Note: the PDK is modified. The flow below ran on IHP SG13G2 with a modified .lib file, in which the cells' delays, pin capacitances and power were randomly rescaled. The results are therefore not those of the original IHP SG13G2. The other PDK files (.lef, .gds, wire RC) are unchanged.

File: src/rtl/fixed_to_float_pipe.sv
// -----------------------------------------------------------------------------
// fixed_to_float_pipe
//   Converts a signed two's-complement fixed-point sample from the CORDIC
//   datapath into an IEEE-754 single-precision value. The conversion runs in
//   three pipeline stages:
//     S1  sign capture and absolute value
//     S2  leading-one detect
//     S3  normalise, optional round, pack
//   Both sides use a valid/ready handshake. Each stage holds while the stage
//   after it is full and stalled, so bubbles collapse and back-pressure from
//   the result mux propagates straight to the CORDIC.
//
// Configuration macro:
//   F2F_ROUND_NEAREST_EN  defined   -> discarded mantissa bits are rounded
//                                      to nearest, ties to even
//                         undefined -> discarded bits are truncated
//   Rounding only matters when FIXED_W > 24; narrower inputs convert exactly.
//
// Parameters:
//   FIXED_W    width of fixed_in (2..32)
//   FRAC_BITS  fractional bits of fixed_in (0..FIXED_W-1)
//
// Ports:
//   clk        rising-edge clock
//   rst_n      asynchronous active-low reset
//   in_valid   fixed_in holds a sample
//   in_ready   block accepts a sample this cycle
//   fixed_in   signed fixed-point input, value = fixed_in / 2^FRAC_BITS
//   out_valid  float_out holds a result
//   out_ready  consumer takes the result this cycle
//   float_out  IEEE-754 single {sign, exp[7:0], man[22:0]}
// -----------------------------------------------------------------------------
module fixed_to_float_pipe #(
    parameter int FIXED_W   = 22,
    parameter int FRAC_BITS = 20
) (
    input  logic               clk,
    input  logic               rst_n,
    input  logic               in_valid,
    output logic               in_ready,
    input  logic [FIXED_W-1:0] fixed_in,
    output logic               out_valid,
    input  logic               out_ready,
    output logic [31:0]        float_out
);

    // -------------------------------------------------------------------------
    // Stage registers
    // -------------------------------------------------------------------------
    logic               v1_q, v2_q, v3_q;
    logic               s1_q, s2_q;
    logic [FIXED_W-1:0] m1_q, m2_q;
    logic [4:0]         p2_q;          // FIXED_W <= 32, so 5 bits cover any index
    logic               z2_q;
    logic [31:0]        float_q;

    // Next-state data
    logic               s1_d;
    logic [FIXED_W-1:0] m1_d;
    logic [4:0]         p2_d;
    logic               z2_d;
    logic [31:0]        float_d;

    // -------------------------------------------------------------------------
    // Handshake: a stage may load when it is empty or its contents move on
    // this cycle. in_ready depends only on state and out_ready.
    // -------------------------------------------------------------------------
    logic adv1, adv2, adv3;

    assign adv3     = ~v3_q | out_ready;
    assign adv2     = ~v2_q | adv3;
    assign adv1     = ~v1_q | adv2;
    assign in_ready = adv1;

    assign out_valid = v3_q;
    assign float_out = float_q;

    // -------------------------------------------------------------------------
    // S1: sign and magnitude. The magnitude is held unsigned at FIXED_W bits,
    // so the most-negative input maps to 2^(FIXED_W-1) without overflow.
    // -------------------------------------------------------------------------
    always_comb begin
        s1_d = fixed_in[FIXED_W-1];
        m1_d = s1_d ? (~fixed_in + FIXED_W'(1)) : fixed_in;
    end

    // -------------------------------------------------------------------------
    // S2: leading-one position. Ascending scan so the last hit is the MSB.
    // -------------------------------------------------------------------------
    always_comb begin
        p2_d = '0;
        for (int i = 0; i < FIXED_W; i++) begin
            if (m1_q[i]) p2_d = 5'(i);
        end
        z2_d = (m1_q == '0);
    end

    // -------------------------------------------------------------------------
    // S3: normalise so the leading one lands on bit 63 of a 64-bit word.
    // Bits [62:40] are the stored mantissa; anything below bit 40 is only
    // non-zero when p > 23 and is the discarded field.
    // -------------------------------------------------------------------------
    logic [63:0] ext;
    logic [22:0] man_t;
    logic [22:0] man_f;
    logic        carry;
    logic [9:0]  exp_w;
    logic        unused_ok;

    always_comb begin
        ext   = 64'(m2_q) << (6'd63 - {1'b0, p2_q});
        man_t = ext[62:40];
    end

`ifdef F2F_ROUND_NEAREST_EN
    logic        g_bit, r_bit, st_bit, rnd_up;
    logic [23:0] man_sum;

    // Round to nearest, ties to even: round up when above half, or exactly
    // half with an odd LSB. An all-ones mantissa overflows into bit 23,
    // leaving the lower bits zero and bumping the exponent.
    always_comb begin
        g_bit   = ext[39];
        r_bit   = ext[38];
        st_bit  = |ext[37:0];
        rnd_up  = g_bit & (r_bit | st_bit | man_t[0]);
        man_sum = {1'b0, man_t} + {23'd0, rnd_up};
        carry   = man_sum[23];
        man_f   = man_sum[22:0];
    end

    assign unused_ok = ^{ext[63], exp_w[9:8]};
`else
    always_comb begin
        carry = 1'b0;
        man_f = man_t;
    end

    // Hidden bit and discarded field are not needed when truncating.
    assign unused_ok = ^{ext[63], ext[39:0], exp_w[9:8]};
`endif

    always_comb begin
        exp_w   = 10'd127 + {5'd0, p2_q} - 10'(FRAC_BITS) + {9'd0, carry};
        float_d = {s2_q, exp_w[7:0], man_f};
        // Zero input: positive zero regardless of any other field.
        if (z2_q) float_d = 32'h0000_0000;
    end

    // -------------------------------------------------------------------------
    // Pipeline registers. Valid follows the advance signal; data is only
    // captured when the upstream stage actually holds a sample, so float_out
    // keeps the last result while bubbles pass through.
    // -------------------------------------------------------------------------
    always_ff @(posedge clk or negedge rst_n) begin
        if (!rst_n) begin
            v1_q    <= 1'b0;
            v2_q    <= 1'b0;
            v3_q    <= 1'b0;
            s1_q    <= 1'b0;
            m1_q    <= '0;
            s2_q    <= 1'b0;
            m2_q    <= '0;
            p2_q    <= '0;
            z2_q    <= 1'b0;
            float_q <= '0;
        end else begin
            if (adv1) begin
                v1_q <= in_valid;
                if (in_valid) begin
                    s1_q <= s1_d;
                    m1_q <= m1_d;
                end
            end
            if (adv2) begin
                v2_q <= v1_q;
                if (v1_q) begin
                    s2_q <= s1_q;
                    m2_q <= m1_q;
                    p2_q <= p2_d;
                    z2_q <= z2_d;
                end
            end
            if (adv3) begin
                v3_q <= v2_q;
                if (v2_q) float_q <= float_d;
            end
        end
    end

endmodule

File: config.mk
export PLATFORM = ihp-sg13g2
export DESIGN_NAME = fixed_to_float_pipe
export DESIGN_NICKNAME = d
export VERILOG_FILES = /design/src/rtl/fixed_to_float_pipe.sv
export SDC_FILE = /design/constraint.sdc
export NUM_CORES = 1
export LEC_CHECK = 0
export BUFFER_PORTS_ARGS = -buffer_cell sg13g2_buf_2
export CORE_UTILIZATION = 60
export CTS_BUF_LIST = sg13g2_buf_8
export CTS_CLUSTER_SIZE = 6
export DETAILED_ROUTE_END_ITERATION = 10
export LIB_FILES = /design/modified/sg13g2_stdcell_typ_1p20V_25C.lib
export PLACE_DENSITY = 0.94
export SYNTH_ARGS = -nofsm -noshare
export SYNTH_HDL_FRONTEND = slang
export SYNTH_SLANG_ARGS = --single-unit
File: constraint.sdc
create_clock -name clk -period 1.4 [get_ports clk]
set_clock_uncertainty 0.05 [all_clocks]
set_input_delay 0.42 -clock clk [delete_from_list [all_inputs] [get_ports clk]]
set_output_delay 0.42 -clock clk [all_outputs]
set_load 0.02 [all_outputs]
File: ihp-sg13g2_excerpts/config.mk
# Excerpt of ihp-sg13g2/config.mk
# A value set with ?= is a default, which the design's own settings replace.
export DONT_USE_CELLS += \
sg13g2_lgcp_1 \
sg13g2_sighold \
sg13g2_slgcp_1 \
sg13g2_dfrbp_2
export CORE_MARGIN ?= 17.5
export PLACE_DENSITY ?= 0.65
export MIN_ROUTING_LAYER    ?= Metal2
export MAX_ROUTING_LAYER    ?= Metal5
File: ihp-sg13g2_excerpts/tech.lef
# Excerpt of ihp-sg13g2/lef/sg13g2_tech.lef
LAYER Metal1
  TYPE ROUTING ;
  DIRECTION HORIZONTAL ;
  PITCH 0.42 ;
  WIDTH 0.16 ;
END Metal1
LAYER Metal2
  TYPE ROUTING ;
  DIRECTION VERTICAL ;
  PITCH 0.48 ;
  WIDTH 0.20 ;
END Metal2
LAYER Metal3
  TYPE ROUTING ;
  DIRECTION HORIZONTAL ;
  PITCH 0.42 ;
  WIDTH 0.20 ;
END Metal3
LAYER Metal4
  TYPE ROUTING ;
  DIRECTION VERTICAL ;
  PITCH 0.48 ;
  WIDTH 0.20 ;
END Metal4
LAYER Metal5
  TYPE ROUTING ;
  DIRECTION HORIZONTAL ;
  PITCH 0.42 ;
  WIDTH 0.20 ;
END Metal5
# Excerpt of ihp-sg13g2/lef/sg13g2_stdcell.lef
SITE CoreSite
  CLASS CORE ;
  SIZE 0.48 BY 3.78 ;
END CoreSite
File: ihp-sg13g2_excerpts/setRC.tcl
# Excerpt of ihp-sg13g2/setRC.tcl
# kohm/um and pF/um, for estimates until the routed wires are extracted.
set_layer_rc -layer Metal2 -resistance 2.53519E-03 -capacitance 1.69121E-04
set_layer_rc -layer Metal3 -resistance 1.54329E-03 -capacitance 1.82832E-04
set_layer_rc -layer Metal4 -resistance 6.31424E-04 -capacitance 1.66454E-04
set_layer_rc -layer Metal5 -resistance 6.84051E-04 -capacitance 8.57431E-05
set_wire_rc -signal -resistance 2.07259E-03 -capacitance 1.73072E-04
set_wire_rc -clock -resistance 2.48603E-03 -capacitance 1.44812E-04
File: ihp-sg13g2_excerpts/modified/cells.lib
/* modified .lib: these are not the original PDK's values */
/* An excerpt, not the whole library; the values are the modified ones that the flow read. Cells:
   for some kinds of gate, the type with the most total area after synthesis (run 1). It also covers
   part of the worst setup path after synthesis (run 1). Delay tables are given for some arcs of
   that path, cut to the rows and columns near its slews and loads. Further tables are examples,
   with their first few index points only. Other cells, attributes and tables are omitted. */
/* /design/modified/sg13g2_stdcell_typ_1p20V_25C.lib (modified) */
library (sg13g2_stdcell_typ_1p20V_25C) {
  delay_model : table_lookup;
  capacitive_load_unit (1,pf);
  leakage_power_unit : "1pW";
  time_unit : "1ns";
  voltage_unit : "1V";
  nom_voltage : 1.2;
  power_lut_template (POWER_7x7ds1) {
    variable_1 : input_transition_time;
    variable_2 : total_output_net_capacitance;
  }
  lu_table_template (TIMING_DELAY_7x7ds1) {
    variable_1 : input_net_transition;
    variable_2 : total_output_net_capacitance;
  }
  power_lut_template (passive_POWER_7x1ds1) {
    variable_1 : input_transition_time;
  }
  cell (sg13g2_a21oi_1) {
    area : 9.072;
    cell_leakage_power : 92.7264;
    pin (Y) {
      direction : "output";
      function : "!((A1*A2)+B1)";
      max_capacitance : 0.3;
      timing () {
        related_pin : "A1";
        timing_sense : negative_unate;
        timing_type : combinational;
        cell_rise (TIMING_DELAY_7x7ds1) {
          index_1 ("0.0186, 0.0966");
          index_2 ("0.001, 0.0234, 0.039");
          values ( \
            "0.0445647, 0.169768, 0.255299", \
            "0.0690154, 0.200604, 0.286538" \
          );
        }
      }
    }
    pin (A1) {
      direction : "input";
      capacitance : 0.00244128;
    }
    pin (A2) {
      direction : "input";
      capacitance : 0.00247009;
    }
    pin (B1) {
      direction : "input";
      capacitance : 0.00233141;
    }
  }
  cell (sg13g2_and2_1) {
    area : 9.072;
    cell_leakage_power : 141.738;
    pin (X) {
      direction : "output";
      function : "(A*B)";
      max_capacitance : 0.3;
      timing () {
        related_pin : "A";
        timing_sense : positive_unate;
        timing_type : combinational;
        cell_rise (TIMING_DELAY_7x7ds1) {
          index_1 ("0.0186, 0.0966");
          index_2 ("0.001, 0.0234, 0.039");
          values ( \
            "0.0550269, 0.112118, 0.148392", \
            "0.0817444, 0.139643, 0.175854" \
          );
        }
      }
    }
    pin (A) {
      direction : "input";
      capacitance : 0.0029748;
    }
    pin (B) {
      direction : "input";
      capacitance : 0.00296726;
    }
  }
  cell (sg13g2_buf_1) {
    area : 7.2576;
    cell_leakage_power : 80.5314;
    pin (X) {
      direction : "output";
      function : "A";
      max_capacitance : 0.3;
      timing () {
        related_pin : "A";
        timing_sense : positive_unate;
        timing_type : combinational;
        cell_fall (TIMING_DELAY_7x7ds1) {
          index_1 ("0.0186, 0.0966");
          index_2 ("0.001, 0.0234");
          values ( \
            "0.0337269, 0.0690502", \
            "0.054708, 0.090967" \
          );
        }
      }
    }
    pin (A) {
      direction : "input";
      capacitance : 0.00276134;
    }
  }
  cell (sg13g2_dfrbpq_1) {
    area : 48.9888;
    cell_leakage_power : 454.359;
    pin (Q) {
      direction : "output";
      function : "IQ";
      max_capacitance : 0.3;
      timing () {
        related_pin : "CLK";
        timing_sense : non_unate;
        timing_type : rising_edge;
        cell_rise (TIMING_DELAY_7x7ds1) {
          index_1 ("0.0186, 0.0966");
          index_2 ("0.001, 0.0234");
          values ( \
            "0.112545, 0.15952", \
            "0.139596, 0.186985" \
          );
        }
      }
    }
    pin (CLK) {
      direction : "input";
      capacitance : 0.00279738;
      internal_power () {
        rise_power (passive_POWER_7x1ds1) {
          index_1 ("0.0186, 0.0966, 0.174");
          values ( \
            "0.0194424, 0.0187625, 0.0188089" \
          );
        }
      }
    }
    pin (D) {
      direction : "input";
      capacitance : 0.00143382;
    }
    pin (RESET_B) {
      direction : "input";
      capacitance : 0.00513753;
    }
    ff (IQ,IQN) {
      clear : "RESET_B'";
      clocked_on : "CLK";
      next_state : "D";
    }
  }
  cell (sg13g2_inv_1) {
    area : 5.4432;
    cell_leakage_power : 47.8824;
    pin (Y) {
      direction : "output";
      function : "!(A)";
      max_capacitance : 0.3;
      timing () {
        related_pin : "A";
        timing_sense : negative_unate;
        timing_type : combinational;
        cell_rise (TIMING_DELAY_7x7ds1) {
          index_1 ("0.0186, 0.0966, 0.174");
          index_2 ("0.001, 0.0234");
          values ( \
            "0.0197421, 0.081501", \
            "0.0382401, 0.122284", \
            "0.0474809, 0.154589" \
          );
        }
      }
    }
    pin (A) {
      direction : "input";
      capacitance : 0.00229396;
    }
  }
  cell (sg13g2_mux2_1) {
    area : 18.144;
    cell_leakage_power : 359.655;
    pin (X) {
      direction : "output";
      function : "(!S*A0)+(S*A1)";
      max_capacitance : 0.3;
      timing () {
        related_pin : "A0";
        timing_sense : positive_unate;
        timing_type : combinational;
        cell_rise (TIMING_DELAY_7x7ds1) {
          index_1 ("0.0186, 0.0966, 0.174");
          index_2 ("0.001, 0.0234, 0.039");
          values ( \
            "0.0466575, 0.0883638, 0.114579", \
            "0.0676308, 0.109534, 0.135806", \
            "0.081903, 0.124333, 0.15069" \
          );
        }
      }
      internal_power () {
        related_pin : "S";
        rise_power (POWER_7x7ds1) {
          index_1 ("0.0186, 0.0966");
          index_2 ("0.001, 0.0234, 0.039");
          values ( \
            "0.00998445, 0.0104031, 0.0104334", \
            "0.00988397, 0.0102814, 0.0103456" \
          );
        }
      }
    }
    pin (A0) {
      direction : "input";
      capacitance : 0.00283616;
    }
    pin (A1) {
      direction : "input";
      capacitance : 0.0029423;
    }
    pin (S) {
      direction : "input";
      capacitance : 0.00515132;
    }
  }
  cell (sg13g2_nand2_1) {
    area : 7.2576;
    cell_leakage_power : 62.5591;
    pin (Y) {
      direction : "output";
      function : "!(A*B)";
      max_capacitance : 0.3;
    }
    pin (A) {
      direction : "input";
      capacitance : 0.00320338;
    }
    pin (B) {
      direction : "input";
      capacitance : 0.00330571;
    }
  }
  cell (sg13g2_nand3b_1) {
    area : 12.7008;
    pin (Y) {
      direction : "output";
      function : "!(!A_N*B*C)";
      max_capacitance : 0.3;
      timing () {
        related_pin : "A_N";
        timing_sense : positive_unate;
        timing_type : combinational;
        cell_fall (TIMING_DELAY_7x7ds1) {
          index_1 ("0.0186, 0.0966");
          index_2 ("0.001, 0.0234");
          values ( \
            "0.0525422, 0.147699", \
            "0.0743192, 0.16949" \
          );
        }
      }
    }
    pin (A_N) {
      direction : "input";
      capacitance : 0.00246704;
    }
    pin (B) {
      direction : "input";
      capacitance : 0.00330013;
    }
    pin (C) {
      direction : "input";
      capacitance : 0.00331872;
    }
  }
  cell (sg13g2_nor2_1) {
    area : 7.2576;
    cell_leakage_power : 92.8743;
    pin (Y) {
      direction : "output";
      function : "!(A+B)";
      max_capacitance : 0.3;
      timing () {
        related_pin : "A";
        timing_sense : negative_unate;
        timing_type : combinational;
        cell_rise (TIMING_DELAY_7x7ds1) {
          index_1 ("0.0186, 0.0966");
          index_2 ("0.001, 0.0234, 0.039");
          values ( \
            "0.0457232, 0.18848, 0.286339", \
            "0.0715156, 0.222404, 0.320592" \
          );
        }
      }
    }
    pin (A) {
      direction : "input";
      capacitance : 0.00301027;
    }
    pin (B) {
      direction : "input";
      capacitance : 0.00288987;
    }
  }
  cell (sg13g2_o21ai_1) {
    area : 9.072;
    cell_leakage_power : 126.64;
    pin (Y) {
      direction : "output";
      function : "!((A1+A2)*B1)";
      max_capacitance : 0.3;
      timing () {
        related_pin : "A1";
        timing_sense : negative_unate;
        timing_type : combinational;
        cell_rise (TIMING_DELAY_7x7ds1) {
          index_1 ("0.0186, 0.0966");
          index_2 ("0.001, 0.0234, 0.039");
          values ( \
            "0.0427786, 0.143121, 0.21183", \
            "0.0610229, 0.16386, 0.23275" \
          );
        }
      }
      internal_power () {
        related_pin : "B1";
        rise_power (POWER_7x7ds1) {
          index_1 ("0.0186, 0.0966, 0.174");
          index_2 ("0.001, 0.0234");
          values ( \
            "0.00277909, 0.00362184", \
            "0.00252741, 0.00323452", \
            "0.00277073, 0.00299714" \
          );
        }
      }
    }
    pin (A1) {
      direction : "input";
      capacitance : 0.00360756;
    }
    pin (A2) {
      direction : "input";
      capacitance : 0.00357444;
    }
    pin (B1) {
      direction : "input";
      capacitance : 0.0034343;
    }
  }
  cell (sg13g2_or2_1) {
    area : 9.072;
    cell_leakage_power : 108.001;
    pin (X) {
      direction : "output";
      function : "(A+B)";
      max_capacitance : 0.3;
      timing () {
        related_pin : "B";
        timing_sense : positive_unate;
        timing_type : combinational;
        cell_fall (TIMING_DELAY_7x7ds1) {
          index_1 ("0.0186, 0.0966, 0.174");
          index_2 ("0.001, 0.0234, 0.039");
          values ( \
            "0.0885968, 0.155319, 0.192251", \
            "0.121516, 0.18913, 0.226396", \
            "0.144864, 0.214038, 0.251545" \
          );
        }
      }
    }
    pin (A) {
      direction : "input";
      capacitance : 0.00301187;
    }
    pin (B) {
      direction : "input";
      capacitance : 0.00280249;
    }
  }
  cell (sg13g2_xor2_1) {
    area : 14.5152;
    cell_leakage_power : 177.424;
    pin (X) {
      direction : "output";
      function : "(A^B)";
      max_capacitance : 0.3;
      timing () {
        related_pin : "A";
        timing_sense : non_unate;
        timing_type : combinational;
        cell_rise (TIMING_DELAY_7x7ds1) {
          index_1 ("0.0186, 0.0966, 0.174");
          index_2 ("0.001, 0.0234");
          values ( \
            "0.0610752, 0.198294", \
            "0.0908332, 0.232718", \
            "0.109044, 0.261695" \
          );
        }
      }
    }
    pin (A) {
      direction : "input";
      capacitance : 0.00482603;
    }
    pin (B) {
      direction : "input";
      capacitance : 0.00431391;
    }
  }
}
Results with the modified .lib:
After elaboration in Yosys (flattened, before gate mapping)
Index checks and enable logic that the tools add are counted.
{"block": "op_classes", "n_shift": 1, "reduce_logical": 4, "add_sub_neg": 4, "bitwise": 7, "mux": 23}
{"cell": "$mux 5", "count": 20}
{"cell": "$shl 22x6->63", "count": 1}
{"cell": "$mux 32", "count": 1}
{"cell": "$add 22x1->22 const B", "count": 1}
{"cell": "$logic_not 22->1", "count": 1}
{"cell": "$mux 22", "count": 1}
{"cell": "$not 22->22", "count": 1}
{"cell": "$add 7x5->8 const A", "count": 1}
{"cell": "$sub 8x5->8 const B", "count": 1}
{"cell": "$reduce_and 2->1", "count": 3}
{"cell": "$sub 6x5->6 const A", "count": 1}
{"cell": "$not 1->1", "count": 3}
{"cell": "$or 1x1->1", "count": 3}
{"cell": "$mux 1", "count": 1}
{"block": "word_totals", "elab_cells": 49, "register_bits": 87, "output_inout_bits": 34}

Logic depth before layout (Yosys ltp)
Gate-level depths: netlist (run 1).
{"block": "logic_depth", "word_depth": 21, "mapped_depth": 9}

Worst setup path before layout (run 1)
Ideal clock, no wire load.
{"block": "synth_timing", "kind": "input to output", "from": "in out_ready", "to": "out in_ready", "required_ps": 930, "path_stages": 3, "n_path_buf": 1, "setup_slack_ps": 231, "arrival_time_ps": 699, "path_cell_list": "nand3b_1 buf_1 or2_1"}
{"block": "synth_via", "elab_chain_len": 3}
{"item": "start, declared", "line": "43", "source": "input logic out_ready,"}
{"item": "$or 1x1->1", "line": "70", "source": "assign adv3 = ~v3_q | out_ready;"}
{"item": "$or 1x1->1", "line": "71", "source": "assign adv2 = ~v2_q | adv3;"}
{"item": "$or 1x1->1", "line": "72", "source": "assign adv1 = ~v1_q | adv2;"}
{"item": "end, declared", "line": "40", "source": "output logic in_ready,"}
Every way passes these cells.

Worst setup path in the final report (run 1)
Ends and elaborated chain as after synthesis.

Use of the excerpt's cells after synthesis (run 1)
{"cell": "dfrbpq_1", "count": 86, "total_area_um2": 4213.0}
{"cell": "mux2_1", "count": 47, "total_area_um2": 852.8}
{"cell": "o21ai_1", "count": 76, "total_area_um2": 689.5}
{"cell": "nand2_1", "count": 61, "total_area_um2": 442.7}
{"cell": "a21oi_1", "count": 29, "total_area_um2": 263.1}
{"cell": "nor2_1", "count": 26, "total_area_um2": 188.7}
{"cell": "xor2_1", "count": 13, "total_area_um2": 188.7}
{"cell": "buf_1", "count": 18, "total_area_um2": 130.6}
{"cell": "inv_1", "count": 22, "total_area_um2": 119.8}
{"cell": "and2_1", "count": 11, "total_area_um2": 99.8}
{"cell": "or2_1", "count": 6, "total_area_um2": 54.4}
{"cell": "nand3b_1", "count": 3, "total_area_um2": 38.1}
{"cell": "types not in the excerpt (24)", "count": 149, "total_area_um2": 2281.6}
{"cell": "total", "count": 547, "total_area_um2": 9562.8}

Worst setup path after synthesis (run 1), arc by arc
Ideal clock, no wire load.
{"block": "synth_path_start", "kind": "input to output", "input_arrival_ns": 0.4200}
{"cell": "nand3b_1", "pins": "A_N to Y", "edges": "fall to fall", "input_transition_ns": 0.0000, "load_pF": 0.0027, "cell_delay_ns": 0.0547}
{"cell": "buf_1", "pins": "A to X", "edges": "fall to fall", "input_transition_ns": 0.0393, "load_pF": 0.0154, "cell_delay_ns": 0.0621}
{"cell": "or2_1", "pins": "B to X", "edges": "fall to fall", "input_transition_ns": 0.0363, "load_pF": 0.0232, "cell_delay_ns": 0.1625}
{"block": "synth_path_end", "arrival_time_ns": 0.6993, "required_ns": 0.9300, "setup_slack_ns": 0.2307}

Results with the modified .lib:
==> run metrics, run 1 <==
# DRC=0; Post-CTS Setup Inserts=0; Diodes inserted=0; DRT Wirelength=18.5 mm; Placed Cells=641; Worst R2R Start=p2_q[2]; number of max-fanout violations in the final report=1; post-synth top area share=0.441; initial antenna violation count=0; hold crit path type=flip-flop to flip-flop; Vias=4687; clk slew on worst S/H paths=0.02 ns; TAP cells=0; reg2reg path depth=7; fmax=821 MHz; Seq cells post-synth=86; Slew Viols, Final=0; highest cell delay on the worst timing path=0.13 ns; worst-skew pair later-pin latency=0.15 ns; row cnt=33; startpoint types=input pin; first-pass GRT wire length=29.8 mm; Crit path top cell by count=buf_2; Yosys warning total=1; WS Path Type=input pin to output port; largest net degree at the start of global routing=17; drt wl/cell=27.8 um; Port Buffer Count=59; hold_buf cts=0; DP HPWL=14.7 mm; vias in the first global route=4527; core box area=15700 um2; Worst path depth=4; Leak Pwr=350 nW; GRT Residual Overflow=0; worst hold stages=2; number of buffers created by CTS=17; reg2reg end=float_out[20]; period utilisation layout=0.870; most common cell after layout, fill and taps aside=dfrbpq_1; die area=26000 um2; FF/Latch Area=4210 um2; gpl congestion=0.572; syn nets=573; Setup Viol. Count Final=0; fill cell count=726; post-synth top area cell=dfrbpq_1; total number of H-tree levels=4; Die Ht=161 um; type of destination of the critical path=output port; Multi-input gate area=4780 um2; minimum clock period=1.22 ns; CP Capture Point=in_ready; Slew @ Worst Pin=0.325 ns; layout cell share with drive strength beyond 1=0.135; all-layer global routing usage=0.0990; most frequent cells in the layout=dfrbpq_1, o21ai_1, buf_1, buf_2, nand2_1; Post-CTS Resized=0; Layout Cells excl Fill=668; RSZ-0062 raised after global routing=no; Clock Sink Count=86; final hold vios=0; clk root buf=buf_8; max cap viols=0; crit-path max FO=2; Max Buffers Root-to-Sink=2; Slew headroom=0.871; IO Pins=60; failing checks=fanout limit; mean post-synth cell area=17.5 um2; CP Cell Sequence=buf_2 -> nand3b_1 -> or2_1 -> buf_2; crit path launch=out_ready; Area Growth Syn to Fin=11.4%; pwr dens=1250 nW/um2; Detailed Routing Iterations Pass 1=5; final worst slack=0.183 ns; crit path buf inv count=2; area of the mapped netlist=9560 um2; TNS Setup=0 ns; nets=686; Slowest-stage cell, CP=or2_1; CTS tree=done; DR iter-0 viols=468; Synth Instances=547; Synth cell types=36; pre-CTS worst setup slack=0.0577 ns; crit path DAT=0.75 ns; VDD IR max=13.2 mV; Crit path max-delay family=simple AND/OR/NAND/NOR gates; setup slack, reg-to-reg=0.34 ns; status=complete, but fails checks; sequential fraction of the synthesis area=0.441; Post-synth top flop=dfrbpq_1; Vias/cell=7.02; Die Span X=161 um; Final ANT Viol Nets=0; CP required=0.93 ns; initial core utilization=0.610; top area cells in the synthesized netlist=dfrbpq_1, mux2_1, mux4_1
## registers in the layout, summed over array words and instances (netlist names), 5 cells and up
name,flops
m2_q,22
m1_q,22
float_out,31
p2_q,5
## how the worst min path moves through the flow
| stage | start | endpoint | slack [ns] |
|---|---|---|---|
| floorplan | s1_q | s1_q | 0.13 |
| global placement | float_out[4] | float_out[4] | 0.14 |
| detailed placement | float_out[18] | float_out[18] | 0.14 |
| CTS | float_out[18] | float_out[18] | 0.14 |
| global route | float_out[1] | float_out[1] | 0.15 |
| finish | float_out[18] | float_out[18] | 0.14 |
## worst reg2reg max path, delay by kind of cell, from the launching register on
family	cells	stage delay [ns]
AO/OA/AOI/OAI	2	0.18
buffers and inverters	2	0.22
flip-flops	1	0.16
multiplexers	1	0.12
AND/OR/NAND/NOR	2	0.24
## logic make-up (layout without fill, tap and decap cells)
logic type | after synthesis | in the layout | synth area share
compound gates | 137 | 137 | 0.138
xor+xnor | 22 | 22 | 0.0334
buf+inv | 61 | 182 | 0.0592
mux | 66 | 66 | 0.165
simple gates | 175 | 175 | 0.164
flops | 86 | 86 | 0.441
## synthesized netlist by cell type, drive strengths merged, types with 7 or more instances
library cell  instances
nor2b                11
buf                  38
nand2                61
nor3                 14
a21oi                29
xor2                 13
inv                  23
xnor2                 9
mux2                 47
nand3                 7
nand2b               10
dfrbpq               86
o21ai                76
a22oi                24
and2                 11
nor2                 28
mux4                 19
nor4                 11
## per-layer routing
| layer | track usage | routed length, um | share of wire | up-vias |
|---|---|---|---|---|
| Metal5 | 0 | 0 | 0 | - |
| Metal1 | - | - | - | 2293 |
| Metal3 | 0.135 | 7320 | 0.39 | 258 |
| Metal2 | 0.268 | 9500 | 0.51 | 2136 |
| Metal4 | 0.0110 | 1730 | 0.093 | 0 |
## stage by stage
| stage | power [mW] | utilization | area (um2) | hold WS [ns] |
|---|---|---|---|---|
| 2_1_floorplan | 10.4 | - | 9560 | 0.132 |
| 3_3_place_gp | 11.1 | 0.650 | 10200 | 0.139 |
| 3_5_place_dp | 11.3 | 0.650 | 10200 | 0.141 |
| 4_1_cts | 13.3 | 0.679 | 10700 | 0.145 |
| 5_1_grt | 13.7 | 0.679 | 10700 | 0.154 |
| 6_report | 13.3 | 0.679 | 10700 | 0.145 |
## layout make-up
type	count	share of cell area
repair buffers	132	0.101
inverters	23	0.0119
multi-input cells	400	0.449
clock inverters	10	0.00511
clock buffers	17	0.0376
flip-flops and latches	86	0.396
## power breakdown
| part | switching [mW] | internal, mW | total, mW |
|---|---|---|---|
| Clock | 0.657 | 1.32 | 1.97 |
| Combinational | 1.57 | 1.91 | 3.48 |
| Sequential | 0.376 | 7.44 | 7.82 |
(Power assumes the default switching activity.)
==> run 2: changes to the inputs <==
- CELL_PAD_IN_SITES_DETAIL_PLACEMENT: default -> 1
- CELL_PAD_IN_SITES_GLOBAL_PLACEMENT: default -> 2
- CORE_UTILIZATION: 60 -> 41
- clock period: 1.4 -> 1.2 ns (I/O delays scaled with it)
Results with the modified .lib:
==> run 2 against run 1 <==
Effect of this change: the flow still finishes with violations (fanout limit); sequential power grew 17%; power increased by 18%; first-iteration DRC count is 25% lower; non-clock buffer count grew 6; cell area grew 1.4%; final cell count rose by 0.90%; register-to-register slack lost 0.22 ns; critical path type unchanged; critical endpoint unchanged.
==> run metrics, run 2 (synthesis gave the netlist of run 1 again) <==
status=complete, but fails checks (unchanged); failing checks=fanout limit (unchanged); drt wl/cell=30.9 um (was 27.8 um); CP required=0.79 ns (was 0.93 ns); crit path DAT=0.69 ns (was 0.75 ns); Slew Viols, Final=0 (unchanged); Port Buffer Count=59 (unchanged); area post-placement=10300 um2 (was 10200 um2); RSZ-0062 raised after global routing=no (unchanged); Clock Sink Count=86 (unchanged); period utilisation layout=0.913; TAP cells=0 (unchanged); initial core utilization=0.416 (was 0.610); Detailed Routing Iterations Pass 1=5 (unchanged); Setup Viol. Count Final=0 (unchanged); Leak Pwr=685 nW (was 350 nW); number of max-fanout violations in the final report=1 (unchanged); startpoint types=input pin (unchanged); WS Path Type=input pin to output port (unchanged); CTS tree=done (unchanged); nets=692 (was 686); die area=35200 um2 (was 26000 um2); layout cell share with drive strength beyond 1=0.169 (was 0.135); fmax=913 MHz; Final ANT Viol Nets=0 (unchanged); number of buffers created by CTS=17 (unchanged); CP Cell Sequence=buf_2 -> nand3b_1 -> or2_1 -> buf_2 (unchanged); Vias=4711 (was 4687); largest net degree at the start of global routing=17 (unchanged); worst-skew pair later-pin latency=0.15 ns (about the same); highest cell delay on the worst timing path=0.13 ns (about the same); Slew @ Worst Pin=0.380 ns (was 0.325 ns); final worst slack=0.104 ns (was 0.183 ns); post-route design area=10800 um2 (was 10700 um2); crit path buf inv count=2 (unchanged); Crit path top cell by count=buf_2 (unchanged); TNS Setup=0 ns (unchanged); WL Metal2=10.9 mm (was 9.50 mm); vias in the first global route=4839 (was 4527); hold_buf cts=0 (unchanged); Area Growth Syn to Fin=12.9% (was 11.4%); core box area=23000 um2 (was 15700 um2); pre-CTS worst setup slack=-0.0199 ns (was 0.0577 ns); Diodes inserted=0 (unchanged); row cnt=40 (was 33); Crit path max-delay family=simple AND/OR/NAND/NOR gates (unchanged); routed length on Metal3=8.68 mm (was 7.32 mm); VDD IR max=16.0 mV (was 13.2 mV); final hold vios=0 (unchanged); # DRC=0 (unchanged); first-pass GRT wire length=33.0 mm (was 29.8 mm); Final Util=0.469 (was 0.679); pwr dens=1450 nW/um2 (was 1250 nW/um2); Slowest-stage cell, CP=or2_1 (unchanged); total number of H-tree levels=4 (unchanged); Metal4 wire length=1.19 mm (was 1.73 mm); most common cell after layout, fill and taps aside=dfrbpq_1 (unchanged); GRT Residual Overflow=0 (unchanged); DR iter-0 viols=349 (was 468); Die Span X=188 um (was 161 um); DRT Wirelength=20.8 mm (was 18.5 mm); most frequent cells in the layout=dfrbpq_1, buf_2, o21ai_1, nand2_1, buf_1 (was dfrbpq_1, o21ai_1, buf_1, buf_2, nand2_1); Slew headroom=0.848 (was 0.871); type of destination of the critical path=output port (unchanged); Vias/cell=6.99 (was 7.02); Die Ht=188 um (was 161 um); IO Pins=60 (unchanged); DP HPWL=16.8 mm (was 14.7 mm); clk root buf=buf_8 (unchanged); gpl congestion=0.531 (was 0.572); initial antenna violation count=0 (unchanged); clk slew on worst S/H paths=0.02 ns (about the same); max reg flops=31 (unchanged); Post-CTS Resized=0 (unchanged); Top Layer Used=Metal5 (was Metal4); crit-path max FO=2 (unchanged); Post-CTS Setup Inserts=0 (unchanged); Design Power=15.7 mW (was 13.3 mW); Max Buffers Root-to-Sink=2 (unchanged); minimum clock period=1.10 ns; hold crit path type=flip-flop to flip-flop (unchanged); max cap viols=0 (unchanged); all-layer global routing usage=0.0798 (was 0.0990)
run 2: cell count changes in the layout (fill, tap and decap cells not counted):
cell,change
buf_1,-18
buf_2,+18
buf_4,+3
buf_8,+3
run 2: cell type report:
class	count	area (um2)
Clock buffer	17	401
Clock inverter	10	54.4
Fill cell	1572	12200
Inverter	23	127
Multi-Input combinational cell	400	4780
Sequential cell	86	4210
Timing Repair Buffer	138	1220
run 2: worst paths after layout:
path                            slack (ns)         start  cells after the start             to
max in group asynchronous             0.49         rst_n                      3  float_out[24]
worst max-delay path                  0.10     out_ready                      4       in_ready
worst min-delay path                  0.14  float_out[5]                      2   float_out[5]
worst min register to register        0.14  float_out[5]                      2   float_out[5]
worst max register to register        0.12       p2_q[2]                      8  float_out[19]
min in group asynchronous             0.34         rst_n                      1        m2_q[9]
run 2: metal layers:
layer,global-route usage,vias to the layer above
Metal1,-,2298
Metal2,0.209,2257
Metal3,0.116,149
Metal4,0.00479,7
Metal5,0,-
run 2: worst register-to-register path: cells and delay by family (launching register included):
kind	cells	stage delay (ns)
compound gates	4	0.31
buf+inv	3	0.30
flops	1	0.19
simple gates	1	0.14
run 2: power by group:
group | total, mW | switching, mW | internal (mW)
combinational | 4.18 | 1.89 | 2.30
clock | 2.34 | 0.807 | 1.54
sequential | 9.14 | 0.456 | 8.68
run 2: metrics by stage:
stage | hold slack [ns] | cells
2_1_floorplan | 0.132 | 547
3_3_place_gp | 0.139 | 647
3_5_place_dp | 0.141 | 647
4_1_cts | 0.145 | 674
5_1_grt | 0.158 | 674
6_report | 0.142 | 674
==> run 3: changes to the inputs <==
- CORE_UTILIZATION: 41 -> 35
- PLACE_DENSITY: 0.94 -> 0.83
- REMOVE_ABC_BUFFERS: default -> 1
Results with the modified .lib:
==> run 3 against run 2 <==
Effect of this change: the run still ends with fanout limit unresolved; clock power about the same; via count decreased by 1.8%; routed wire length increased by 0.22%; critical path type is now input pin to flip-flop; largest cell class unchanged.
==> run metrics, run 3 (synthesis gave the netlist of run 1 again) <==
Clock Sink Count=86 (unchanged); CTS tree=done (unchanged); Diodes inserted=0 (unchanged); DR iter-0 viols=308 (was 349); clk slew on worst S/H paths=0.02 ns (about the same); most common cell after layout, fill and taps aside=dfrbpq_1 (unchanged); Area Growth Syn to Fin=12.9% (about the same); hold crit path type=flip-flop to flip-flop (unchanged); TNS Setup=0 ns (unchanged); crit path launch=fixed_in[1] (was out_ready); Layout Cells excl Fill=678 (was 674); Worst R2R Start=p2_q[2] (unchanged); # DRC=0 (unchanged); IO Pins=60 (unchanged); status=complete, but fails checks (unchanged); WS Path Type=input pin to flip-flop (was input pin to output port); GRT Residual Overflow=0 (unchanged); period utilisation layout=0.923 (was 0.913); Post-CTS Setup Inserts=0 (unchanged); Slowest-stage cell, CP=nor4_2 (was or2_1); reg2reg path depth=7 (was 8); most frequent cells in the layout=dfrbpq_1, buf_2, o21ai_1, nand2_1, buf_1 (unchanged); Port Buffer Count=59 (unchanged); CP required=1.21 ns (was 0.79 ns); clk root buf=buf_8 (unchanged); core box area=26800 um2 (was 23000 um2); initial antenna violation count=0 (unchanged); reg2reg end=float_out[20] (was float_out[19]); pre-CTS worst setup slack=-0.0565 ns (was -0.0199 ns); number of max-fanout violations in the final report=1 (unchanged); area post-placement=10300 um2 (about the same); final worst slack=0.0920 ns (was 0.104 ns); fmax=902 MHz (was 913 MHz); row cnt=43 (was 40); worst hold slack=0.142 ns (about the same); crit-path max FO=8 (was 2); DP HPWL=17.1 mm (was 16.8 mm); pwr dens=1440 nW/um2 (was 1450 nW/um2); final hold vios=0 (unchanged); highest cell delay on the worst timing path=0.23 ns (was 0.13 ns); minimum clock period=1.11 ns (was 1.10 ns); startpoint types=input pin (unchanged); largest net degree at the start of global routing=17 (unchanged); busiest grt layer=Metal2 (unchanged); CP Capture Point=m1_q[13] (was in_ready); Vias/cell=6.82 (was 6.99); total number of H-tree levels=4 (unchanged); failing checks=fanout limit (unchanged); initial core utilization=0.357 (was 0.416); VDD IR max=13.5 mV (was 16.0 mV); setup slack, reg-to-reg=0.13 ns (was 0.12 ns); Crit path top cell by count=o21ai_1 (was buf_2); Setup Viol. Count Final=0 (unchanged); Detailed Routing Iterations Pass 1=4 (was 5); TAP cells=0 (unchanged); crit path buf inv count=3 (was 2); Worst path depth=8 (was 4); Metal4 GRT Util=0.000994 (was 0.00479); Slew Viols, Final=0 (unchanged); Max Buffers Root-to-Sink=2 (unchanged); Multi-input gate area=4790 um2 (was 4780 um2); post-route design area=10800 um2 (about the same); DRT Wirelength=20.9 mm (was 20.8 mm); gpl congestion=0.510 (was 0.531); Final ANT Viol Nets=0 (unchanged); Metal2 GRT Util=0.185 (was 0.209); worst-skew pair later-pin latency=0.15 ns (about the same); crit path DAT=1.12 ns (was 0.69 ns); Slew @ Worst Pin=0.338 ns (was 0.380 ns); max cap viols=0 (unchanged); type of destination of the critical path=flip-flop (was output port); Metal3 Use GR=0.106 (was 0.116); die area=40100 um2 (was 35200 um2); number of buffers created by CTS=17 (unchanged); RSZ-0062 raised after global routing=no (unchanged); Leak Pwr=894 nW (was 685 nW); Vias=4626 (was 4711); Placed Cells=651 (was 647); nets=696 (was 692); all-layer global routing usage=0.0711 (was 0.0798); first-pass GRT wire length=33.2 mm (was 33.0 mm); Slew headroom=0.865 (was 0.848); Crit path max-delay family=simple AND/OR/NAND/NOR gates (unchanged); vias in the first global route=4902 (was 4839); Die Ht=200 um (was 188 um); fill cell count=1874 (was 1572); Die Span X=200 um (was 188 um); max reg flops=31 (unchanged); layout cell share with drive strength beyond 1=0.161 (was 0.169); FF/Latch Area=4210 um2 (unchanged); CP Cell Sequence=buf_2 -> nor4_2 -> nand3b_1 -> buf_4 -> buf_1 -> o21ai_1 -> xor2_1 -> o21ai_1 (was buf_2 -> nand3b_1 -> or2_1 -> buf_2); drt wl/cell=30.8 um (was 30.9 um)
run 3: how the worst min path moves through the flow:
stage / slack (ns) / cells after the start / from / end
after detailed placement: 0.14 / 2 / float_out[1] / float_out[1]
after floorplan: 0.13 / 2 / s1_q / s1_q
after global placement: 0.14 / 2 / float_out[30] / float_out[30]
after global routing: 0.15 / 2 / float_out[6] / float_out[6]
final: 0.14 / 2 / float_out[1] / float_out[1]
after CTS: 0.15 / 2 / float_out[1] / float_out[1]
run 3: cell type report:
class	count	area share
clock inverters	10	0.00504
flip-flops and latches	86	0.390
inverters	23	0.0118
multi-input cells	400	0.443
repair buffers	142	0.113
clock buffers	17	0.0371
run 3: metrics by stage:
| stage | util | total power, mW |
|---|---|---|
| 6_report | 0.404 | 15.6 |
| 5_1_grt | 0.404 | 16.1 |
| 4_1_cts | 0.403 | 15.7 |
| 3_5_place_dp | 0.386 | 13.3 |
| 3_3_place_gp | 0.386 | 13.2 |
| 2_1_floorplan | - | 11.8 |
run 3: routing by layer:
metal / vias up / wire length (um)
Metal1: 2309 / -
Metal2: 2179 / 11100
Metal3: 136 / 8880
Metal4: 2 / 839
Metal5: - / 7
run 3: tightest hold or removal path: cells and delay by family, from the launching register on:
family | cells | cell delay [ns]
AO/OA/AOI/OAI | 1 | 0.02
flip-flops | 1 | 0.12
AND/OR/NAND/NOR | 1 | 0.02
run 3: what timing repair did:
| item | in CTS | in global routing |
|---|---|---|
| endpoints found under the setup margin | 0 | 1 |
| hold buffers | 0 | 0 |
| resized for setup | 0 | 1 |
run 3: report_power, final:
group	internal, mW	switching, mW	total (mW)
Clock	1.54	0.810	2.35
Sequential	8.68	0.449	9.13
Combinational	2.29	1.83	4.12
Total	12.5	3.09	15.6
